`src/rtl/vga_frame_analyzer.sv`:
```
// VGA receive-side frame analyzer: recovers line/frame timing, key-colour
// bounding box and timing lock from a raw HS/VS/blank_n/RGB pixel bus.
// Ports: vga_clk, reset (sync, active-low), HS, VS, blank_n, red/green/blue
// in; frame_valid, h_total, v_total, h_active, v_active, box_found,
// box_x0/y0/x1/y1, locked, sync_lost out (all registered).
module vga_frame_analyzer #(
  parameter bit SYNC_ACTIVE_LOW = 1'b1,
  parameter int KEY_THRESH      = 128,
  parameter int LOCK_FRAMES     = 3,
  parameter int TIMEOUT         = 1048576
) (
  input  logic        vga_clk,
  input  logic        reset,
  input  logic        HS,
  input  logic        VS,
  input  logic        blank_n,
  input  logic [7:0]  red,
  input  logic [7:0]  green,
  input  logic [7:0]  blue,
  output logic        frame_valid,
  output logic [10:0] h_total,
  output logic [10:0] v_total,
  output logic [10:0] h_active,
  output logic [10:0] v_active,
  output logic        box_found,
  output logic [10:0] box_x0,
  output logic [10:0] box_y0,
  output logic [10:0] box_x1,
  output logic [10:0] box_y1,
  output logic        locked,
  output logic        sync_lost
);

  localparam int TW = $clog2(TIMEOUT + 1);
  localparam int MW = $clog2(LOCK_FRAMES + 1);
  localparam logic [10:0] CMAX = 11'h7ff;

  typedef enum logic [1:0] {SEARCH, MEASURE, LOCKED} state_t;

  function automatic logic [10:0] sat_inc(input logic [10:0] v);
    return (v == CMAX) ? v : v + 11'd1;
  endfunction

  state_t          st;
  logic            hs1, vs1, bl1, hs2, vs2;
  logic [7:0]      r1, g1, b1;
  logic [10:0]     h_cnt, line_len, x, y, v_cnt, last_h_act;
  logic            line_act;
  logic            found;
  logic [10:0]     kx0, ky0, kx1, ky1;
  logic [TW-1:0]   to_cnt;
  logic [MW-1:0]   match_cnt;

  logic            hs_edge, vs_edge, key, timeout, same, lock_hit;
  logic [10:0]     line_len_n, v_cnt_n, y_n, last_h_n;
  logic            found_n;
  logic [10:0]     kx0_n, ky0_n, kx1_n, ky1_n;
  logic [MW-1:0]   mc_next;

  // Asserted level: XOR with the polarity flag turns active-low into high.
  assign hs_edge = (hs1 ^ SYNC_ACTIVE_LOW) & ~(hs2 ^ SYNC_ACTIVE_LOW);
  assign vs_edge = (vs1 ^ SYNC_ACTIVE_LOW) & ~(vs2 ^ SYNC_ACTIVE_LOW);
  assign key = bl1 && (int'(r1) >= KEY_THRESH)
            && (int'(g1) < KEY_THRESH) && (int'(b1) < KEY_THRESH);
  assign timeout = !vs_edge && (to_cnt == TW'(TIMEOUT - 1));

  // Next-state view of the frame accumulators, so a line ending on the
  // same cycle as VS is folded in before the frame is published.
  always_comb begin
    line_len_n = line_len;
    v_cnt_n    = v_cnt;
    y_n        = y;
    last_h_n   = last_h_act;
    if (hs_edge) begin
      line_len_n = sat_inc(h_cnt);
      v_cnt_n    = sat_inc(v_cnt);
      if (line_act) begin
        last_h_n = x;
        y_n      = sat_inc(y);
      end
    end
    found_n = found;
    kx0_n   = kx0;
    ky0_n   = ky0;
    kx1_n   = kx1;
    ky1_n   = ky1;
    if (key) begin
      found_n = 1'b1;
      if (!found || x < kx0) kx0_n = x;
      if (!found || y < ky0) ky0_n = y;
      if (!found || x > kx1) kx1_n = x;
      if (!found || y > ky1) ky1_n = y;
    end
    same = (line_len_n == h_total) && (v_cnt_n == v_total);
    if (!same)
      mc_next = MW'(1);
    else if (match_cnt >= MW'(LOCK_FRAMES))
      mc_next = match_cnt;
    else
      mc_next = match_cnt + MW'(1);
    lock_hit = (mc_next >= MW'(LOCK_FRAMES));
  end

  always_ff @(posedge vga_clk) begin
    if (!reset) begin
      st <= SEARCH;
      {hs1, vs1, bl1, hs2, vs2} <= '0;
      {r1, g1, b1} <= '0;
      h_cnt <= '0; line_len <= '0; x <= '0; y <= '0;
      v_cnt <= '0; last_h_act <= '0; line_act <= 1'b0;
      found <= 1'b0;
      {kx0, ky0, kx1, ky1} <= '0;
      to_cnt <= '0; match_cnt <= '0;
      frame_valid <= 1'b0;
      h_total <= '0; v_total <= '0;
      h_active <= '0; v_active <= '0;
      box_found <= 1'b0;
      {box_x0, box_y0, box_x1, box_y1} <= '0;
      locked <= 1'b0; sync_lost <= 1'b0;
    end else begin
      hs1 <= HS; vs1 <= VS; bl1 <= blank_n;
      r1 <= red; g1 <= green; b1 <= blue;
      hs2 <= hs1; vs2 <= vs1;
      h_cnt    <= hs_edge ? 11'd0 : sat_inc(h_cnt);
      line_len <= line_len_n;
      x        <= hs_edge ? 11'd0 : (bl1 ? sat_inc(x) : x);
      line_act <= hs_edge ? 1'b0 : (line_act | bl1);
      frame_valid <= 1'b0;
      if (vs_edge || timeout) begin
        y <= '0; v_cnt <= '0; last_h_act <= '0;
        found <= 1'b0;
        {kx0, ky0, kx1, ky1} <= '0;
        to_cnt <= '0;
      end else begin
        y <= y_n; v_cnt <= v_cnt_n; last_h_act <= last_h_n;
        found <= found_n;
        kx0 <= kx0_n; ky0 <= ky0_n; kx1 <= kx1_n; ky1 <= ky1_n;
        to_cnt <= to_cnt + TW'(1);
      end
      if (timeout) begin
        st <= SEARCH;
        match_cnt <= '0;
        locked <= 1'b0;
        sync_lost <= 1'b1;
      end else if (vs_edge) begin
        if (st == SEARCH) begin
          st <= MEASURE;
          match_cnt <= '0;
        end else begin
          frame_valid <= 1'b1;
          h_total  <= line_len_n;
          v_total  <= v_cnt_n;
          h_active <= last_h_n;
          v_active <= y_n;
          box_found <= found_n;
          box_x0 <= found_n ? kx0_n : 11'd0;
          box_y0 <= found_n ? ky0_n : 11'd0;
          box_x1 <= found_n ? kx1_n : 11'd0;
          box_y1 <= found_n ? ky1_n : 11'd0;
          unique case (st)
            MEASURE: begin
              match_cnt <= mc_next;
              if (lock_hit) begin
                st <= LOCKED;
                locked <= 1'b1;
              end
            end
            default: begin
              if (!same) begin
                st <= MEASURE;
                match_cnt <= MW'(1);
                locked <= 1'b0;
              end
            end
          endcase
        end
      end
    end
  end

endmodule

```
`config.mk`:
```
export PLATFORM = asap7
export DESIGN_NAME = vga_frame_analyzer
export DESIGN_NICKNAME = d
export VERILOG_FILES = /design/src/rtl/vga_frame_analyzer.sv
export SDC_FILE = /design/constraint.sdc
export NUM_CORES = 1
export LEC_CHECK = 0
export BUFFER_PORTS_ARGS = -buffer_cell BUFx2_ASAP7_75t_R
export CORE_ASPECT_RATIO = 1.2
export CORE_MARGIN = 0.75
export CORE_UTILIZATION = 50
export CORNER = TC
export DETAILED_ROUTE_END_ITERATION = 12
export PLACE_DENSITY_LB_ADDON = 0.3
export REMOVE_ABC_BUFFERS = 1
export SETUP_SLACK_MARGIN = 50.0
export SLEW_MARGIN = 20
export SYNTH_ARGS = -nofsm -noshare
export SYNTH_HDL_FRONTEND = slang
export SYNTH_SLANG_ARGS = --single-unit
```
`constraint.sdc`:
```
# times in ps, capacitances in fF
create_clock -name vga_clk -period 1439 [get_ports vga_clk]
set_input_delay 215.85 -clock vga_clk [delete_from_list [all_inputs] [get_ports vga_clk]]
set_output_delay 215.85 -clock vga_clk [all_outputs]
set_load 3 [all_outputs]
```
* After elaboration in Yosys (flattened, before gate mapping)
Cells that the tools add are included.
** Cells by class
- Multiplexer cells :: 34
- Bitwise logic cells :: 10
- Add/sub/neg operators :: 6
- Reductions and logical operators :: 22
- Magnitude comparators :: 9
- Equality and inequality tests :: 12
** Operators by type and width (number)
- two-way mux 11 bit :: 21
- adder 11 x 1 -> 11 bit (second input constant) :: 4
- equality test 11 bit (second input constant) :: 4
- equality test 11 bit :: 2
- > comparator 11 bit :: 2
- less-than comparator 11 bit :: 2
- adder 21 x 1 -> 21 bit (second input constant) :: 1
- equality test 21 x 20 -> 1 bit (second input constant) :: 1
- less-than comparator 8 bit (second input constant) :: 2
- two-way mux 2 bit :: 8
- greater-or-equal comparator 8 bit (second input constant) :: 1
- NOT 1 bit :: 7
- AND reduction 3 bit :: 2
- OR reduction 2 bit :: 3
- logical AND 1 bit :: 5
- logical OR 1 bit :: 5
- two-way mux 1 bit :: 5
- greater-or-equal comparator 2 bit (second input constant) :: 2
- AND reduction 2 bit :: 2
- AND reduction 4 bit :: 1
- inequality test 3 x 1 -> 1 bit (second input constant) :: 1
- inequality test 3 bit (second input constant) :: 1
- OR reduction 3 bit :: 1
- adder 2 x 1 -> 2 bit (second input constant) :: 1
- other kinds (7) :: 9
** Storage, ports and cells
- Input bits :: 29
- Logic and storage cells :: 128
- Bits in registers :: 258

* Depth between registers and ports, before layout
Gate-level depths: netlist (run 1).
- Word-level depth :: 10
- Depth in mapped cells :: 12
- Depth with buffers taken out :: 9

* Worst setup path after synthesis (run 1)
OpenSTA, ideal clock, no wires.
- Path kind :: register to register
- From :: reg to_cnt[0]
- To :: reg v_cnt[8]
- Setup slack :: 948.0 ps
- Arrival :: 483.7 ps
- Data required time :: 1431.7 ps
- Library setup time :: 7.3 ps
- Cell stages (with the launch flop) :: 12
- Path through :: DFFHQNx1 OR5x1 OR5x1 BUFx3 OR3x1 OR4x1 OR4x1 OR3x1 AND2x4 NAND2x2 BUFx12f NOR2x2
** On the way
- Longest elaborated chain between the ends :: 4
** Ends and longest elaborated chain
- start: declaration :: RTL line 51 : logic [TW-1:0] to_cnt;
- start signal: assignment :: RTL line 138 : to_cnt <= to_cnt + TW'(1);
- equality test 21 x 20 -> 1 bit :: RTL line 65 : assign timeout = !vs_edge && (to_cnt == TW'(TIMEOUT - 1));
- logical AND 1 bit :: RTL line 65
- logical OR 1 bit :: RTL line 129 : if (vs_edge || timeout) begin
- OR reduction 2 bit (no line)
- end signal: assignment :: RTL line 135 : y <= y_n; v_cnt <= v_cnt_n; last_h_act <= last_h_n;
- end: declaration :: RTL line 47 : logic [10:0] h_cnt, line_len, x, y, v_cnt, last_h_act;
No other way between the ends.
A chain may end at the register's enable or synchronous reset.

* Worst setup path after layout (run 1)
- From :: reg to_cnt[0]
- To :: reg kx1[10]
** On the way
- Longest elaborated chain between the ends :: 4
** Ends and longest elaborated chain
- equality test 21 x 20 -> 1 bit :: RTL line 65
- logical AND 1 bit :: RTL line 65
- logical OR 1 bit :: RTL line 129
- OR reduction 2 bit (no line)
- end signal: assignment :: RTL line 137 : kx0 <= kx0_n; ky0 <= ky0_n; kx1 <= kx1_n; ky1 <= ky1_n;
- end: declaration :: RTL line 50 : logic [10:0] kx0, ky0, kx1, ky1;
No other way between the ends.

==> results of run 1 <==
-- synth_stat cells (all sizes together) (11+ instances only) --
cell type  number  area share (%)
DFFHQN        237              42
BUF            81             3.9
OR5            14            0.98
OAI21          19             1.3
AOI21          17             1.2
OR4            20             1.2
NAND2         109             5.8
OAI22          24             2.1
OR3            37             1.9
AND3           72             3.8
OA211          64             4.5
OA21           31             1.9
NOR2           56             3.6
AO32           25             1.8
AO21           63             3.3
OR2            30             1.6
XOR2           13             1.3
AO221          11            0.96
AND2           85             4.5
INV           178             4.7
XNOR2          32             3.1
-- cell type report --
| cell class | count | area [sq um] | share of cell area [%] |
|---|---|---|---|
| multi-input cells | 777 | 83.1 | 46.2 |
| well taps | 146 | 4.26 | 2.37 |
| flip-flops and latches | 237 | 69.1 | 38.4 |
| clock inverters | 2 | 0.146 | 0.0810 |
| inverters | 178 | 7.79 | 4.33 |
| repair buffers | 106 | 7.95 | 4.41 |
| clock buffers | 50 | 7.61 | 4.23 |
-- kinds of logic (layout without fill, tap and decap cells) --
logic type	Yosys count	count (layout)	share of synthesized area, %
flip-flops	237	237	41.5
buffers and inverters	259	336	8.56
AND/OR/NAND/NOR	438	438	24.5
adder cells (fa/ha/maj)	7	7	0.552
AO/OA/AOI/OAI	287	287	20.6
XOR/XNOR	45	45	4.33
-- per-layer routing --
layer / share of wire, % / vias to the layer above
M1: - / 4410
M4: 7.9 / 88
M6: 0 / 0
M7: 0 / -
M2: 41 / 5956
M3: 49 / 455
M5: 2.6 / 0
-- critical path, delay by kind of cell (launching register included) --
kind / cells / cell delay [ps]
buffers and inverters: 1 / 75
DFF: 1 / 67
and+or+nand+nor: 9 / 443
-- worst min-delay path by stage --
| stage | from | to | slack, ps | cells after the start |
|---|---|---|---|---|
| detailed placement | box_y1[4] | box_y1[4] | 52 | 1 |
| finish | box_y1[2] | box_y1[2] | 52 | 1 |
| global route | box_y1[2] | box_y1[2] | 54 | 1 |
| floorplan | box_y1[10] | box_y1[10] | 51 | 1 |
| CTS | box_y1[2] | box_y1[2] | 53 | 1 |
| global placement | box_y1[10] | box_y1[10] | 52 | 1 |
-- stage by stage --
stage,worst slack [ps],cells
CTS,831,1496
finish,828,1496
global route,818,1496
detailed placement,838,1444
floorplan,812,1192
global placement,841,1442
-- flip-flops by register name, indices dropped and copies added, names as in the netlist, 2 cells and up --
name and flops:
h_active 11, ky0 11, y 11, box_y1 11
ky1 11, v_total 11, h_total 11, to_cnt 21
x 11, v_cnt 11, match_cnt 2, kx1 11
v_active 11, st 2, h_cnt 11, box_x1 11
box_y0 11, kx0 11, last_h_act 11, line_len 11
box_x0 11
-- power by group --
group          switching [W]  internal, W  leakage, nW
clock              0.0000699    0.0000983         10.3
sequential        0.00000267     0.000199         52.0
combinational      0.0000143    0.0000116          116
total              0.0000869     0.000309          178
==> summary.md, run 1 <==
| Metric | Value |
|---|---|
| Status | `finished, final reports clean` |
| Filler Cells Inserted | `1686` |
| Top_reg_cell synth | `DFFHQNx1` |
| Synthesized instance count | `1273` |
| Fmax | `1.64 GHz` |
| Power after layout | `0.000396 W` |
| Worst R2R End | `kx1[10]` |
| Largest net degree at the start of global routing | `82` |
| Async SR Flop Fraction | `0%` |
| Drt wl/cell | `2.02 microns` |
| Cell depth of the worst flop-to-flop path | `10` |
| Final hold slack | `52.4 ps` |
| GRT Util Overall | `9.33%` |
| M4 Use GR | `2.10%` |
| Warning count from the yosys run | `1` |
| Worst path cell trace | `OR5x1 > OR5x1 > OR3x1 > OR4x1 > OR4x1 > OR3x1 > AND2x4 > NAND2x2 > BUFx3 > NOR2x1` |
| Worst-margin pin slew | `219 ps` |
| GR peak layer | `M2` |
| # nets final | `1357` |
| Synth Register Bits | `237` |
| Clock Sink Count | `237` |
| CP endpoint | `kx1[10]` |
| ANT nets after route | `0` |
| IO Pins | `121` |
| Worst stage delay on the critical path | `76 ps` |
| Post-DP Area | `172 sq um` |
| TritonCTS Buffers | `28` |
| M3 GRT Util | `19.2%` |
| Clock root buffer | `BUFx4` |
| Initial core utilization | `50.8%` |
| Diodes inserted | `0` |
| First-pass GRT wire length | `4.85 mm` |
| Worst IR Drop VDD | `954 uV` |
| Post-route cell area | `180 sq um` |
| Clock skew | `9.01 ps` |
| Final worst path period share | `42.4%` |
| Core area | `328 sq um` |
| Most common cell after layout, fill and taps aside | `DFFHQNx1` |
| Placed wire-length estimate | `2.14 mm` |
| Fin util | `54.9%` |
| Final hold vios | `0` |
| Sequential area share after synthesis | `41.5%` |
| Reg2reg start | `to_cnt[0]` |
| Kind of critical path | `reg -> reg` |
| Reg clk slew, reported paths | `16 ps` |
| Crit path launch | `to_cnt[0]` |
| Worst-Skew Late Latency | `101 ps` |
| Max H-tree Level | `1` |
| Pwr/cell area | `2200 nW/um^2` |
| CP arrival | `701 ps` |
| Post-CTS Setup Repair Bufs | `0` |
| Netlist cell types | `43` |
| CP Launch Type | `flop` |
| Max_cap viols | `0` |
| Crit path required time | `1529 ps` |
| Crit Path Max Fanout | `17` |
| # rows | `73` |
| Unrepaired setup endpoints after global routing | `false` |
| Worst hold path class | `reg -> reg` |
| Residual DRC count | `0` |
| Vias after detailed routing | `10900` |
| Initial drt markers | `305` |
| Mapped cell area | `167 sq um` |
| IO Port Bufs | `99` |
| CP max-delay cell | `OR5x1` |
| GP Congestion | `0.583` |
| Syn-to-layout area delta | `8.11%` |
| Grt ovf | `0` |
| WL M2 | `1.23 mm` |
| Die ar. | `390 sq um` |
| Pleak | `178 nW` |
| Worst setup EP type | `flop` |
| Min Clock Period, post-route | `611 ps` |
| Vias in the first global route | `10200` |
| Vias/cell | `7.29` |
| Post_cts resized | `0` |
| Setup-failing EPs final | `0` |
| Post-cts hold buffer count | `0` |
| Setup TNS | `0 ps` |
| TritonCTS clock tree | `done` |
| Die width | `18.2 microns` |
| Die Span Y | `21.5 microns` |
| Share of post-route cells with drive strength above 1 | `33.9%` |
| M3 WL post-DR | `1.48 mm` |
| Max-slew violation count | `0` |
| Commonest non-fill, non-tap cells in the layout | `237 x DFFHQNx1, 178 x INVx1, 108 x NAND2x1` |
| Drt pass-1 iters | `4` |
| M4 WL post-DR | `239 microns` |
| Worst reg-to-reg setup slack | `828 ps` |
| Final Routed Wirelength | `3.03 mm` |
| M2 Use GR | `22.1%` |
| Clock Tree Buf Depth | `3` |
| Relative slew margins | `31.5%` |
| Syn avg cell area | `0.131 sq um` |
No activity file was read; power rests on OpenSTA's default activity.
==> inputs of run 2 (changes only) <==
clock period = 540 ps   (was 1439 ps; I/O delays follow)
==> summary.md, run 2 (synthesized netlist as in run 1, its figures left out) <==
| Metric | Value |
|---|---|
| Status | `finished, final reports clean` |
| Power after layout | `0.00105 W` |
| Worst R2R End | `match_cnt[1]` |
| CP max-delay cell | `OR4x2` |
| Die width | `18.2 microns` |
| Cell depth of the worst flop-to-flop path | `10` |
| Worst stage delay on the critical path | `60 ps` |
| Crit path required time | `629 ps` |
| Diodes inserted | `0` |
| CP Launch Type | `flop` |
| GRT Util Overall | `9.55%` |
| M3 WL post-DR | `1.51 mm` |
| Initial core utilization | `50.8%` |
| Drt pass-1 iters | `4` |
| Placed wire-length estimate | `2.19 mm` |
| Final hold vios | `0` |
| Crit Path Max Fanout | `6` |
| TritonCTS clock tree | `done` |
| Worst path bufs/invs | `1` |
| Reg clk slew, reported paths | `16 ps` |
| Clock Sink Count | `237` |
| Vias after detailed routing | `11100` |
| Top reg by flops | `to_cnt` |
| Core area | `328 sq um` |
| # rows | `73` |
| Final worst path period share | `89.3%` |
| Vias in the first global route | `10300` |
| Die Span Y | `21.5 microns` |
| Setup TNS | `0 ps` |
| M4 WL post-DR | `241 microns` |
| Clock Tree Buf Depth | `3` |
| Drt wl/cell | `2.03 microns` |
| Setup-failing EPs final | `0` |
| First-pass GRT wire length | `4.95 mm` |
| Max reg flops | `21` |
| Pleak | `184 nW` |
| Filler Cells Inserted | `1695` |
| Share of post-route cells with drive strength above 1 | `35.4%` |
| Final Routed Wirelength | `3.09 mm` |
| CP arrival | `571 ps` |
| Relative slew margins | `42.3%` |
| Most common cell after layout, fill and taps aside | `DFFHQNx1` |
| Worst-margin pin slew | `185 ps` |
| Syn-to-layout area delta | `9.82%` |
| Max H-tree Level | `1` |
| Largest net degree at the start of global routing | `47` |
| Crit path top cell by count | `OR4x1` |
| Post-route cell area | `183 sq um` |
| Post-DP Area | `174 sq um` |
| Residual DRC count | `0` |
| Unrepaired setup endpoints after global routing | `false` |
| IO Pins | `121` |
| Grt ovf | `0` |
| Max-slew violation count | `0` |
| Vias/cell | `7.31` |
| Worst-Skew Late Latency | `100 ps` |
| Fmax | `2.07 GHz` |
| Clock root buffer | `BUFx4` |
| ANT nets after route | `0` |
| TritonCTS Buffers | `27` |
| Worst hold path class | `in -> reg` |
| Hold path startpoint | `HS` |
| Hold depth | `3` |
| Commonest non-fill, non-tap cells in the layout | `236 x DFFHQNx1, 177 x INVx1, 112 x BUFx2` |
| Top delay family on crit path | `simple AND/OR/NAND/NOR gates` |
| WL M2 | `1.25 mm` |
| Clock skew | `8.39 ps` |
| Worst setup EP type | `flop` |
| Die ar. | `390 sq um` |
| Max_cap viols | `0` |
| # nets final | `1390` |
| IO Port Bufs | `99` |
| Hold EP | `hs1` |
| Worst IR Drop VDD | `2880 uV` |
| Kind of critical path | `reg -> reg` |
| Min Clock Period, post-route | `482 ps` |
| Pwr/cell area | `5720 nW/um^2` |
| Reg2reg start | `v_cnt[4]` |
| GP Congestion | `0.574` |
| Worst path cell trace | `OR4x1 > OR4x2 > OR4x1 > AO21x1 > AO221x1 > OR4x1 > OR5x1 > BUFx3 > OA31x2 > OA221x2` |
| Worst reg-to-reg setup slack | `58 ps` |
| Initial drt markers | `175` |
-- run 2: cell count changes in the layout (fill, tap and decap cells not counted), moves of 2 or more --
cell / change
BUFx4f: -6
BUFx3: +23
BUFx2: +8
BUFx8: -2
INVx3: -2
BUFx12f: +2
-- run 2: layer usage --
metal / track usage (%) / up-vias / share of wire [%]
M5: 2.16 / 0 / 2.8
M2: 22.8 / 6097 / 41
M3: 19.4 / 474 / 49
M7: 0 / - / 0
M6: 0 / 0 / 0
M4: 2.19 / 90 / 7.8
M1: - / 4473 / -
-- run 2: worst max-delay path by stage --
stage | start | endpoint | slack, ps | depth (start not counted)
floorplan | to_cnt[0] | to_cnt[12] | -87 | 8
global placement | to_cnt[0] | kx1[10] | 39 | 10
detailed placement | to_cnt[0] | kx1[10] | 37 | 10
CTS | to_cnt[1] | to_cnt[12] | 48 | 9
global route | v_cnt[5] | match_cnt[0] | 52 | 10
finish | v_cnt[4] | match_cnt[1] | 58 | 10
-- run 2: area by class of cell --
type                            instances  area, sq um  area share (%)
Clock buffer                           45         7.23            3.95
Inverter                              178         7.80            4.27
Multi-Input combinational cell        778         83.3            45.5
Sequential cell                       237         69.1            37.8
Tap cell                              146         4.26            2.33
Timing Repair Buffer                  139         11.2            6.12
-- run 2: worst min-delay path, stage by stage --
cell and delay [ps]:
BUFx2 15, BUFx2 17, AND2x2 18
-- run 2: report_power, final --
part / total [W] / internal (W) / switching, W
Sequential: 0.000537 / 0.000531 / 0.00000616
Clock: 0.000434 / 0.000254 / 0.000180
Combinational: 0.0000747 / 0.0000342 / 0.0000403
Total: 0.00105 / 0.000820 / 0.000226
-- run 2: repair_timing --
action,4_1_cts,5_1_grt
endpoints found under the setup margin,48,54
setup buffers,7,5
hold buffers,5,1
gates resized for setup,6,1
cloned,0,1
pin swaps,2,4
hold endpoints to repair,5,1
-- run 2: through the flow --
stage               instances  utilization, %  hold WS, ps  worst slack, ps
global placement         1459            53.0         52.4             39.3
finish                   1523            55.8         15.3             58.0
floorplan                1192               -         50.8            -86.6
global route             1523            55.8         6.68             51.6
CTS                      1516            55.6        0.749             47.9
detailed placement       1459            53.0         52.7             36.8
